--- src/rtl/io_arb_pkg.sv ---
// io_arb_pkg: state encoding, default IO widths and index helper shared by io_bus_arbiter.
package io_arb_pkg;

    typedef enum logic [1:0] {
        IDLE     = 2'd0,
        ISSUE    = 2'd1,
        COMPLETE = 2'd2
    } arb_state_t;

    localparam int IO_ADDR_W = 16;
    localparam int IO_DATA_W = 16;

    // Callers size-extend their one-hot vector to 8 bits (NUM_REQ never exceeds 8).
    function automatic logic [2:0] onehot_to_idx(input logic [7:0] onehot);
        logic [2:0] idx;
        idx = '0;
        for (int i = 0; i < 8; i++) begin
            if (onehot[i]) idx = idx | 3'(i);
        end
        return idx;
    endfunction

endpackage

--- src/rtl/rr_picker.sv ---
// rr_picker: combinational round-robin winner search starting after 'last', with a mask vector.
// With IO_ARB_CPU_PRIO_EN defined, requester 0 overrides and the rotation covers only 1..N-1.
module rr_picker
    import io_arb_pkg::*;
#(
    parameter int N  = 4,
    parameter int IW = 2
) (
    input  logic [N-1:0]  req,
    input  logic [N-1:0]  mask,
    input  logic [IW-1:0] last,
    output logic          found,
    output logic [IW-1:0] winner
);

    logic [N-1:0] elig;
    logic [N-1:0] rr_elig;
    logic [N-1:0] grant;

    assign elig = req & ~mask;

`ifdef IO_ARB_CPU_PRIO_EN
    assign rr_elig = elig & ~N'(1);
`else
    assign rr_elig = elig;
`endif

    // Walk from farthest to nearest so the closest eligible index after 'last' wins.
    always_comb begin
        int j;
        grant = '0;
        j     = 0;
        for (int k = N; k >= 1; k--) begin
            j = int'(last) + k;
            if (j >= N) j = j - N;
            if (rr_elig[j]) grant = N'(1) << j;
        end
`ifdef IO_ARB_CPU_PRIO_EN
        if (elig[0]) grant = N'(1);
`endif
    end

    assign found  = |grant;
    assign winner = IW'(onehot_to_idx(8'(grant)));

endmodule

--- src/rtl/io_bus_arbiter.sv ---
// io_bus_arbiter: shares one IO port between NUM_REQ masters (0 = CPU) with round-robin grants.
// Handshake: a master holds req with stable we/addr/wdata until its one-cycle ack; build option IO_ARB_CPU_PRIO_EN.
module io_bus_arbiter
    import io_arb_pkg::*;
#(
    parameter int NUM_REQ = 4,
    parameter int ADDR_W  = IO_ADDR_W,
    parameter int DATA_W  = IO_DATA_W
) (
    input  logic                      clk,
    input  logic                      async_rst_n,
    input  logic [NUM_REQ-1:0]        req,
    input  logic [NUM_REQ-1:0]        we,
    input  logic [NUM_REQ*ADDR_W-1:0] addr,
    input  logic [NUM_REQ*DATA_W-1:0] wdata,
    output logic [NUM_REQ-1:0]        ack,
    output logic [DATA_W-1:0]         rdata,
    output logic [ADDR_W-1:0]         io_addr,
    output logic [DATA_W-1:0]         io_data,
    output logic                      io_write,
    input  logic [DATA_W-1:0]         io_data_out,
    output arb_state_t                fsm_state
);

    localparam int IDX_W = $clog2(NUM_REQ);

    arb_state_t         state_q;
    arb_state_t         state_d;
    logic [IDX_W-1:0]   idx_q;
    logic [IDX_W-1:0]   last_q;
    logic               cmd_we_q;
    logic [NUM_REQ-1:0] pick_mask;
    logic               found;
    logic [IDX_W-1:0]   winner;
    logic               grant;
    logic               last_load;

    logic [ADDR_W-1:0] addr_arr  [NUM_REQ];
    logic [DATA_W-1:0] wdata_arr [NUM_REQ];

    for (genvar i = 0; i < NUM_REQ; i++) begin : g_unpack
        assign addr_arr[i]  = addr[i*ADDR_W +: ADDR_W];
        assign wdata_arr[i] = wdata[i*DATA_W +: DATA_W];
    end

    rr_picker #(
        .N  (NUM_REQ),
        .IW (IDX_W)
    ) u_picker (
        .req    (req),
        .mask   (pick_mask),
        .last   (last_q),
        .found  (found),
        .winner (winner)
    );

    always_ff @(posedge clk or negedge async_rst_n) begin
        if (!async_rst_n) state_q <= IDLE;
        else              state_q <= state_d;
    end

    // The master being acked is masked so a held req cannot win twice in a row.
    always_comb begin
        state_d   = state_q;
        pick_mask = '0;
        grant     = 1'b0;
        case (state_q)
            IDLE: begin
                if (found) begin
                    grant   = 1'b1;
                    state_d = ISSUE;
                end
            end
            ISSUE: state_d = COMPLETE;
            COMPLETE: begin
                pick_mask = NUM_REQ'(1) << idx_q;
                if (found) begin
                    grant   = 1'b1;
                    state_d = ISSUE;
                end else begin
                    state_d = IDLE;
                end
            end
            default: state_d = IDLE;
        endcase
    end

`ifdef IO_ARB_CPU_PRIO_EN
    assign last_load = grant && (winner != '0);
`else
    assign last_load = grant;
`endif

    // IO port registers double as the latched command; they load on the grant edge.
    always_ff @(posedge clk or negedge async_rst_n) begin
        if (!async_rst_n) begin
            idx_q    <= '0;
            last_q   <= IDX_W'(NUM_REQ - 1);
            cmd_we_q <= 1'b0;
            ack      <= '0;
            rdata    <= '0;
            io_addr  <= '0;
            io_data  <= '0;
            io_write <= 1'b0;
        end else begin
            ack      <= '0;
            io_write <= 1'b0;
            if (grant) begin
                idx_q    <= winner;
                cmd_we_q <= we[winner];
                io_addr  <= addr_arr[winner];
                io_data  <= wdata_arr[winner];
                io_write <= we[winner];
            end
            if (last_load) last_q <= winner;
            if (state_q == ISSUE) begin
                ack <= NUM_REQ'(1) << idx_q;
                if (!cmd_we_q) rdata <= io_data_out;
            end
        end
    end

    assign fsm_state = state_q;

endmodule

--- config.mk ---
export PLATFORM = ihp-sg13g2
export DESIGN_NAME = io_bus_arbiter
export DESIGN_NICKNAME = d
export VERILOG_FILES = /design/src/rtl/io_arb_pkg.sv /design/src/rtl/rr_picker.sv /design/src/rtl/io_bus_arbiter.sv
export SDC_FILE = /design/constraint.sdc
export NUM_CORES = 1
export LEC_CHECK = 0
export ABC_AREA = 1
export BUFFER_PORTS_ARGS = -buffer_cell sg13g2_buf_2
export CORE_MARGIN = 18
export CORE_UTILIZATION = 53
export DETAILED_ROUTE_END_ITERATION = 16
export HOLD_SLACK_MARGIN = 0.15
export PLACE_DENSITY = 0.88
export SETUP_SLACK_MARGIN = 0.05
export SLEW_MARGIN = 40
export SYNTH_ARGS = -nofsm -noshare
export SYNTH_HDL_FRONTEND = slang
export SYNTH_SLANG_ARGS = --single-unit
--- constraint.sdc ---
create_clock -name clk -period 2.2 [get_ports clk]
set_input_delay 0.22 -clock clk [delete_from_list [all_inputs] [get_ports clk]]
set_output_delay 0.22 -clock clk [all_outputs]
set_load 0.05 [all_outputs]
--- ihp-sg13g2_excerpts/config.mk ---
# Some lines of ihp-sg13g2/config.mk
# A value set with ?= is a default, which the design's own settings replace.
export DONT_USE_CELLS += \
sg13g2_lgcp_1 \
sg13g2_sighold \
sg13g2_slgcp_1 \
sg13g2_dfrbp_2
export IO_PLACER_V ?= Metal2
export IO_PLACER_H ?= Metal3
export CORE_MARGIN ?= 17.5
export PLACE_DENSITY ?= 0.65
export MIN_ROUTING_LAYER    ?= Metal2
export MAX_ROUTING_LAYER    ?= Metal5
--- ihp-sg13g2_excerpts/tech.lef ---
# Some lines of ihp-sg13g2/lef/sg13g2_tech.lef
LAYER Metal1
  TYPE ROUTING ;
  DIRECTION HORIZONTAL ;
  PITCH 0.42 ;
  WIDTH 0.16 ;
END Metal1
LAYER Metal2
  TYPE ROUTING ;
  DIRECTION VERTICAL ;
  PITCH 0.48 ;
  WIDTH 0.20 ;
END Metal2
LAYER Metal3
  TYPE ROUTING ;
  DIRECTION HORIZONTAL ;
  PITCH 0.42 ;
  WIDTH 0.20 ;
END Metal3
LAYER Metal4
  TYPE ROUTING ;
  DIRECTION VERTICAL ;
  PITCH 0.48 ;
  WIDTH 0.20 ;
END Metal4
LAYER Metal5
  TYPE ROUTING ;
  DIRECTION HORIZONTAL ;
  PITCH 0.42 ;
  WIDTH 0.20 ;
END Metal5
# Some lines of ihp-sg13g2/lef/sg13g2_stdcell.lef
SITE CoreSite
  CLASS CORE ;
  SIZE 0.48 BY 3.78 ;
END CoreSite
--- ihp-sg13g2_excerpts/setRC.tcl ---
# Some lines of ihp-sg13g2/setRC.tcl
# Resistance in kohm and capacitance in pF, per um of wire. Final timing uses extracted values instead.
set_layer_rc -layer Metal2 -resistance 2.53519E-03 -capacitance 1.69121E-04
set_layer_rc -layer Metal3 -resistance 1.54329E-03 -capacitance 1.82832E-04
set_layer_rc -layer Metal4 -resistance 6.31424E-04 -capacitance 1.66454E-04
set_layer_rc -layer Metal5 -resistance 6.84051E-04 -capacitance 8.57431E-05
set_wire_rc -signal -resistance 2.07259E-03 -capacitance 1.73072E-04
set_wire_rc -clock -resistance 2.48603E-03 -capacitance 1.44812E-04
--- ihp-sg13g2_excerpts/cells.lib ---
/* An excerpt, not the whole library; the values are those that the flow read. It holds, for a
   selection of cell families, the type with the most instances after synthesis of run 1. Some cells
   of the worst setup path after synthesis of run 1 are included. Delay tables are given for some
   arcs of that path, cut to the rows and columns near its slews and loads. The other tables are
   samples, cut to their first index points. Everything else is left out. */
/* ihp-sg13g2/lib/sg13g2_stdcell_typ_1p20V_25C.lib */
library (sg13g2_stdcell_typ_1p20V_25C) {
  delay_model : table_lookup;
  capacitive_load_unit (1,pf);
  leakage_power_unit : "1pW";
  time_unit : "1ns";
  voltage_unit : "1V";
  nom_temperature : 25;
  nom_voltage : 1.2;
  operating_conditions (sg13g2_stdcell_typ_1p20V_25C) {
    process : 1;
    temperature : 25;
    voltage : 1.2;
  }
  lu_table_template (TIMING_DELAY_7x7ds1) {
    variable_1 : input_net_transition;
    variable_2 : total_output_net_capacitance;
  }
  power_lut_template (passive_POWER_7x1ds1) {
    variable_1 : input_transition_time;
  }
  cell (sg13g2_a21oi_2) {
    area : 14.5152;
    pin (Y) {
      direction : "output";
      function : "!((A1*A2)+B1)";
      timing () {
        related_pin : "A2";
        timing_sense : negative_unate;
        timing_type : combinational;
        cell_fall (TIMING_DELAY_7x7ds1) {
          index_1 ("0.0966, 0.174, 0.3294");
          index_2 ("0.001, 0.0468");
          values ( \
            "0.0687005, 0.175312", \
            "0.0866366, 0.20758", \
            "0.11129, 0.26087" \
          );
        }
      }
    }
    pin (A1) {
      direction : "input";
      capacitance : 0.00581304;
    }
    pin (A2) {
      direction : "input";
      capacitance : 0.00608028;
    }
    pin (B1) {
      direction : "input";
      capacitance : 0.00564011;
    }
  }
  cell (sg13g2_buf_8) {
    area : 23.5872;
    pin (X) {
      direction : "output";
      function : "A";
      timing () {
        related_pin : "A";
        timing_sense : positive_unate;
        timing_type : combinational;
        cell_fall (TIMING_DELAY_7x7ds1) {
          index_1 ("0.0186, 0.0966, 0.174");
          index_2 ("0.001, 0.1872");
          values ( \
            "0.0630408, 0.128584", \
            "0.100198, 0.166951", \
            "0.124937, 0.193854" \
          );
        }
      }
    }
    pin (A) {
      direction : "input";
      capacitance : 0.00856578;
    }
  }
  cell (sg13g2_dfrbpq_1) {
    area : 48.9888;
    cell_leakage_power : 510.516;
    pin (Q) {
      direction : "output";
      function : "IQ";
    }
    pin (CLK) {
      direction : "input";
      capacitance : 0.00276968;
      internal_power () {
        rise_power (passive_POWER_7x1ds1) {
          index_1 ("0.0186, 0.0966, 0.174");
          values ( \
            "0.0110468, 0.0106605, 0.0106869" \
          );
        }
      }
    }
    pin (D) {
      direction : "input";
      capacitance : 0.00141962;
    }
    pin (RESET_B) {
      direction : "input";
      capacitance : 0.00508666;
    }
    ff (IQ,IQN) {
      clear : "RESET_B'";
      clocked_on : "CLK";
      next_state : "D";
    }
  }
  cell (sg13g2_nand2_1) {
    area : 7.2576;
    cell_leakage_power : 81.2456;
    pin (Y) {
      direction : "output";
      function : "!(A*B)";
    }
    pin (A) {
      direction : "input";
      capacitance : 0.00288593;
    }
    pin (B) {
      direction : "input";
      capacitance : 0.00297812;
    }
  }
  cell (sg13g2_nand2_2) {
    area : 10.8864;
    pin (Y) {
      direction : "output";
      function : "!(A*B)";
      timing () {
        related_pin : "A";
        timing_sense : negative_unate;
        timing_type : combinational;
        cell_rise (TIMING_DELAY_7x7ds1) {
          index_1 ("0.0186, 0.0966");
          index_2 ("0.001, 0.0468, 0.078");
          values ( \
            "0.0204448, 0.0866931, 0.130066", \
            "0.0389719, 0.129352, 0.17423" \
          );
        }
      }
    }
    pin (A) {
      direction : "input";
      capacitance : 0.00559162;
    }
    pin (B) {
      direction : "input";
      capacitance : 0.00571313;
    }
  }
  cell (sg13g2_nor2_1) {
    area : 7.2576;
    cell_leakage_power : 82.9235;
    pin (Y) {
      direction : "output";
      function : "!(A+B)";
    }
    pin (A) {
      direction : "input";
      capacitance : 0.00304068;
    }
    pin (B) {
      direction : "input";
      capacitance : 0.00291906;
    }
  }
  cell (sg13g2_nor2b_2) {
    area : 12.7008;
    pin (Y) {
      direction : "output";
      function : "!(A+!B_N)";
      timing () {
        related_pin : "A";
        timing_sense : negative_unate;
        timing_type : combinational;
        cell_fall (TIMING_DELAY_7x7ds1) {
          index_1 ("0.0186, 0.0966, 0.174");
          index_2 ("0.001, 0.0468");
          values ( \
            "0.0200522, 0.0762119", \
            "0.0392955, 0.122412", \
            "0.0494213, 0.157155" \
          );
        }
      }
    }
    pin (A) {
      direction : "input";
      capacitance : 0.00567165;
    }
    pin (B_N) {
      direction : "input";
      capacitance : 0.00268047;
    }
  }
}
=== Use of the excerpt's cells after synthesis of run 1 ===
{| class="wikitable"
|+ Instances and area
! cell !! number !! area of all instances (µm²)
|-
| nand2_1 || 223 || 1,618.4
|-
| nor2_1 || 67 || 486.3
|-
| dfrbpq_1 || 60 || 2,939.3
|-
| nand2_2 || 10 || 108.9
|-
| buf_8 || 6 || 141.5
|-
| nor2b_2 || 2 || 25.4
|-
| a21oi_2 || 1 || 14.5
|-
| other types (14) || 198 || 1,955.9
|-
| all cells || 567 || 7,290.3
|}

=== Slew, load and delay along the worst setup path after synthesis of run 1 ===
No wires, ideal clock.

* Path kind: reg2reg
* Launch clock arrival: 0.0000 ns

{| class="wikitable"
|+ Arc by arc
! cell !! timing arc !! edge in and out !! input transition (ns) !! output load (pF) !! arc delay (ns)
|-
| dfrbpq_1 || CLK->Q || rise->rise || 0.0000 || 0.0619 || 0.3196
|-
| inv_2 || A->Y || rise->fall || 0.2574 || 0.0055 || 0.0614
|-
| nor2_2 || B->Y || fall->rise || 0.0479 || 0.0240 || 0.1138
|-
| a21oi_2 || A2->Y || rise->fall || 0.1306 || 0.0109 || 0.1010
|-
| nand2_2 || A->Y || fall->rise || 0.0625 || 0.0087 || 0.0443
|-
| buf_8 || A->X || rise->rise || 0.0361 || 0.0278 || 0.0749
|-
| nand2_2 || A->Y || rise->fall || 0.0281 || 0.0055 || 0.0403
|-
| nor2_2 || B->Y || fall->rise || 0.0316 || 0.0158 || 0.0811
|-
| nand2_1 || B->Y || rise->fall || 0.0841 || 0.0055 || 0.0765
|-
| nand2_2 || A->Y || fall->rise || 0.0499 || 0.0116 || 0.0454
|-
| nor2b_2 || A->Y || rise->fall || 0.0442 || 0.0036 || 0.0300
|-
| buf_4 || A->X || fall->fall || 0.0241 || 0.0302 || 0.0853
|-
| nand2_2 || B->Y || fall->rise || 0.0377 || 0.0057 || 0.0377
|-
| nand2_2 || A->Y || rise->fall || 0.0286 || 0.0136 || 0.0588
|-
| buf_8 || A->X || fall->fall || 0.0578 || 0.0370 || 0.0945
|-
| buf_8 || A->X || fall->fall || 0.0305 || 0.0525 || 0.0869
|-
| nor2_2 || A->Y || fall->rise || 0.0353 || 0.0029 || 0.0503
|-
| nand2_1 || A->Y || rise->fall || 0.0326 || 0.0028 || 0.0423
|-
| nand2_1 || A->Y || fall->rise || 0.0316 || 0.0014 || 0.0274
|}

* Arrival: 1.4717 ns
* Required time: 2.0822 ns
* Slack: 0.6105 ns

==> results of run 1 <==
layout make-up:
cell class | instances | area share, %
multi-input cells | 455 | 38.5
repair buffers | 286 | 26.6
clock inverters | 4 | 0.220
flip-flops and latches | 60 | 29.7
inverters | 16 | 0.918
clock buffers | 17 | 3.97
state kept, by name (all words and copies together), names as in the netlist:
name	cells
ack	4
idx_q	2
io_write	1
io_data	16
cmd_we_q	1
last_q	2
io_addr	16
fsm_state	2
rdata	16
path summary, 6_finish.rpt:
path                        startpoint  depth (start not counted)          end  slack, ps
setup / recovery             last_q[1]                         15   io_addr[5]        270
hold / removal                addr[54]                          5   io_addr[6]        160
setup reg to reg             last_q[1]                         15   io_addr[5]        270
hold reg to reg             io_data[1]                          2   io_data[1]        290
max in group asynchronous  async_rst_n                          5  io_addr[13]       1080
min in group asynchronous  async_rst_n                          2   io_addr[0]        520
cell families after synthesis:
family,Yosys count
muxes,16
DFF,60
AOI/OAI and AO/OA,8
buffers and inverters,52
and+or+nand+nor,431
worst max-delay path, stage by stage (launching register included):
cell and delay [ps]:
dfrbpq_1 240, nand2_1 110, inv_1 100, nand2_2 160, nand2_2 60, nor2_2 60, o21ai_1 110, nor2b_2 180
buf_1 170, buf_1 180, buf_2 160, nand2_1 70, nor2_1 80, nor2_1 50, nand2_1 50, nand2_1 40
cells in the mapped netlist (all sizes together):
cell type | number | area, um2
o21ai | 5 | 45.4
nand3 | 71 | 644
nor2b | 37 | 343
a21oi | 3 | 32.7
nand2b | 2 | 18.1
mux2 | 16 | 290
nor2 | 83 | 660
dfrbpq | 60 | 2940
buf | 36 | 454
inv | 16 | 90.7
and2 | 3 | 27.2
nand2 | 233 | 1730
nor3 | 2 | 18.1
per-layer routing:
layer	up-vias	routed length (um)	GRT usage, %
Metal4	2	833	0.430
Metal1	2358	-	-
Metal3	161	9390	18.6
Metal5	-	4	0
Metal2	2070	10600	30.6
per-stage QoR:
| step | setup WS, ps | instances | hold slack (ps) | util, % |
|---|---|---|---|---|
| after floorplan | 611 | 567 | 269 | - |
| after global placement | 427 | 799 | 282 | 69.3 |
| after detailed placement | 280 | 799 | 284 | 69.3 |
| after CTS | 254 | 838 | 151 | 74.7 |
| after global routing | 46.7 | 838 | 151 | 74.7 |
| final | 267 | 838 | 165 | 74.7 |
cells in the final DEF (no fill, tap or decap):
cell / netlist / final
nor3_1: 2 / 2
nand2_1: 223 / 223
mux2_1: 16 / 16
nand2_2: 10 / 10
nor2_2: 16 / 16
nor2_1: 67 / 67
a21oi_2: 1 / 1
buf_2: 12 / 213
inv_2: 2 / 2
dlygate4sd3_1: 0 / 18
buf_1: 8 / 54
nand3_1: 71 / 71
nor2b_2: 2 / 2
and2_1: 3 / 3
inv_1: 14 / 18
nand2b_1: 2 / 2
nor2b_1: 35 / 35
o21ai_1: 5 / 5
dfrbpq_1: 60 / 60
buf_8: 6 / 16
a21oi_1: 2 / 2
buf_4: 10 / 2
repair_timing:
action	4_1_cts	5_1_grt
setup endpoints to repair	0	9
endpoints found under the hold margin	19	0
hold buffers	18	0
gates resized for setup	0	2
setup buffers	0	0
==> results.tsv, run 1 <==
stage	metric	value	unit
outcome	outcome	finished with violations	
outcome	violations	fanout limit	
clock_network	clock-sinks	60	
logic_synthesis	syn_inst	567	
setup_path	crit_path_max_fanout	8	
sta	maxSlewHeadroom	89.2	%
logic_synthesis	synth_comb_area_leader	simple AND/OR/NAND/NOR gates	
sta	rsz0062_at_grt	yes	
final_layout	seqCellArea	0.00294	mm2
logic_synthesis	syn_nets	721	
job	maxCapViolCount	0	
drt	ant_nets	0	
clock_network	clock_latency	330	ps
placed_design	dp_hpwl	16600	um
logic_synthesis	ys_ff_latch	60	
clock_network	cts_tree	done	
die	floorplan.initialDensity	55.1	%
logic_synthesis	synth-simple-area-share	47.2	%
logic_synthesis	synth_xor_area_share	0	%
sta	fmax	517	MHz
final_layout	final_area	0.00988	mm2
logic_synthesis	synth_compound_area_share	1.07	%
final_layout	area_delta_synth_final	35.6	%
logic_synthesis	synth-seq-area-share	40.3	%
logic_synthesis	ys_warn_count	1	
clock_network	cts_root_buf	buf_4	
placed_design	dpl-instance-area	0.00917	mm2
setup_path	path_class	flip-flop to flip-flop	
global_routing	grt-ovfl-total	0	
final_layout	nNetsFinal	990	
placed_design	io_buffers	208	
final_layout	drive_above_1_share	31.3	%
sta	worst_slew_pin_slew	270	ps
logic_synthesis	synth_mux_area_share	3.98	%
sta	drv_slew	0	
die	die_width	153	um
placed_design	gp_congestion	0.608	
clock_network	numCtsBuffers	17	
global_routing	grt_pass1_vias	4553	
setup_path	worstPathArrival	2150	ps
drt	wl	20900	um
logic_synthesis	synthesis.area	0.00729	mm2
clock_network	path_clk_slew	30	ps
worst_hold_path	hp-class	primary input to flip-flop	
sta	fin_crit	1930	ps
global_routing	grt_max_degree	17	
setup_path	critPathRequiredTime	2420	ps
sta	hold_viol	0	
logic_synthesis	synth_cell_types	21	
setup_path	start_kind	flip-flop	
die	die_h	153	um
die	ios	209	
die	dieArea	0.0235	mm2
sta	setup_viol	0	
final_layout	multi_input_area	0.00381	mm2
global_routing	grt_pass1_wl	31800	um
sta	skew	5.02	ps
sta	drv_fanout	1	
sta	min_period_over_period	87.9	%
clock_network	htree_levels	4	
die	nWellTaps	0	
drt	post_drt_wl_per_cell	24.9	um
final_layout	nFillCells	628	
die	core_area	0.0132	mm2
drt	drc	0	
global_routing	antenna_found_initial	0	
logic_synthesis	synth_area_per_cell	12.9	um2
drt	vias	4591	
drt	viasPerCell	5.48	
sta	tns	0	ps
global_routing	grt_util_all_layers	12.0	%
drt	drt-pass1-iter-count	5	
die	rows	30	
clock_network	max-clock-path-buffers	2	
drt	drt_iter0_markers	335	
setup_path	cp-end-kind	flip-flop	
final_layout	diodes	0	
Power of run 1 is not shown: default switching activity piles up to over one toggle a cycle in this logic, so the estimate is an artifact.
==> run 2: changes to the inputs <==
CORE_UTILIZATION = 54   (was 53)
CTS_BUF_LIST = sg13g2_buf_8   (was not set)
PLACE_DENSITY = 0.89   (was 0.88)
RECOVER_POWER = 100   (was not set)
==> results.tsv, run 2 (synthesis gave the netlist of run 1 again) <==
stage	metric	value	unit
outcome	outcome	finished with violations	
outcome	violations	fanout limit	
die	dieArea	0.0232	mm2
global_routing	grt_max_degree	17	
sta	fmax	531	MHz
setup_path	critPathRequiredTime	2310	ps
drt	vias	4390	
global_routing	grt_pass1_vias	4421	
drt	drt_iter0_markers	287	
final_layout	reg_top3	io_addr: 16 flops, io_data: 16 flops, rdata: 16 flops	
global_routing	antenna_found_initial	0	
setup_path	path_class	flip-flop to flip-flop	
clock_network	max-clock-path-buffers	2	
drt	post_drt_wl_per_cell	24.3	um
placed_design	placed_cells	799	
final_layout	diodes	0	
sta	fin_crit	1880	ps
setup_path	cp-end-kind	flip-flop	
final_layout	drive_above_1_share	24.1	%
global_routing	grt-ovfl-total	0	
final_layout	nFillCells	699	
final_layout	final_cells	820	
die	die_width	152	um
sta	hold_viol	0	
clock_network	clock-sinks	60	
sta	skew	3.49	ps
placed_design	dp_hpwl	16700	um
clock_network	numCtsBuffers	17	
sta	tns	0	ps
final_layout	area_delta_synth_final	29.8	%
clock_network	htree_levels	4	
sta	drv_fanout	1	
final_layout	final_util	72.2	%
drt	ant_nets	0	
setup_path	crit_path_max_fanout	8	
sta	maxSlewHeadroom	90.0	%
sta	setup_viol	0	
die	floorplan.initialDensity	55.6	%
sta	rsz0062_at_grt	no	
setup_path	start_kind	flip-flop	
clock_network	path_clk_slew	30	ps
placed_design	gp_congestion	0.617	
sta	worst_slew_pin_slew	252	ps
clock_network	postCtsSetupBuffers	0	
global_routing	grt_util_all_layers	11.7	%
sta	min_period_over_period	85.6	%
drt	wl	20000	um
drt	viasPerCell	5.35	
drt	drc	0	
job	maxCapViolCount	0	
die	die_h	152	um
clock_network	ctsHoldBuffers	0	
global_routing	grt_pass1_wl	30600	um
clock_network	cts_resized	0	
clock_network	cts_root_buf	buf_8	
final_layout	nNetsFinal	972	
placed_design	io_buffers	208	
clock_network	cts_tree	done	
die	rows	30	
die	ios	209	
drt	drt-pass1-iter-count	4	
setup_path	worstPathArrival	1990	ps
clock_network	clock_latency	220	ps
die	nWellTaps	0	
die	core_area	0.0131	mm2
sta	drv_slew	0	
final_layout	final_common_cell	nand2_1	
worst_hold_path	hp-class	primary input to flip-flop	
final_layout	layout_common_cells	223 x nand2_1, 156 x buf_2, 112 x buf_1, 72 x nor2_1, 71 x nand3_1	
[run 2: path summary, 6_finish.rpt]
check	to	slack, ps	from	cells after the start
max	io_addr[7]	320	last_q[1]	16
min	rdata[3]	200	io_data_out[3]	2
max reg2reg	io_addr[7]	320	last_q[1]	16
min reg2reg	io_data[5]	290	io_data[5]	2
max in group asynchronous	io_data[15]	1290	async_rst_n	3
min in group asynchronous	io_addr[5]	340	async_rst_n	1
[run 2: per-stage QoR]
| step | hold slack, ps | cell area (um2) | setup WS (ps) |
|---|---|---|---|
| 6_report | 196 | 9470 | 318 |
| 5_1_grt | 182 | 9470 | 63.1 |
| 4_1_cts | 182 | 9590 | 324 |
| 3_5_place_dp | 284 | 9170 | 331 |
| 3_3_place_gp | 280 | 9170 | 479 |
| 2_1_floorplan | 269 | 7290 | 611 |
[run 2: cell type report]
cell class              count  area (um2)  area share (%)
clock buffers              17         401            4.24
clock inverters             4        21.8           0.230
inverters                  16        90.7           0.958
multi-input cells         455        3780            40.0
flip-flops and latches     60        2940            31.1
repair buffers            268        2230            23.5
[run 2: critical path, cell delays in order, from the launching register on]
cell	delay, ps
dfrbpq_1	240
nor2b_2	180
nand3_1	140
nand2_1	70
nor2_1	50
nand2_1	40
nand2_1	50
nand2_1	60
buf_1	140
buf_1	200
buf_1	190
nand3_1	120
nand2_1	70
nor2_1	40
nor2_1	60
nand2_1	60
nand2_1	40
[run 2: layer usage]
layer / up-vias / GRT usage, % / routed length (um)
Metal1: 2315 / - / -
Metal2: 1949 / 29.4 / 10300
Metal3: 122 / 18.5 / 9150
Metal4: 4 / 0 / 543
Metal5: - / 0 / 9
Power of run 2 is left out for the same reason.
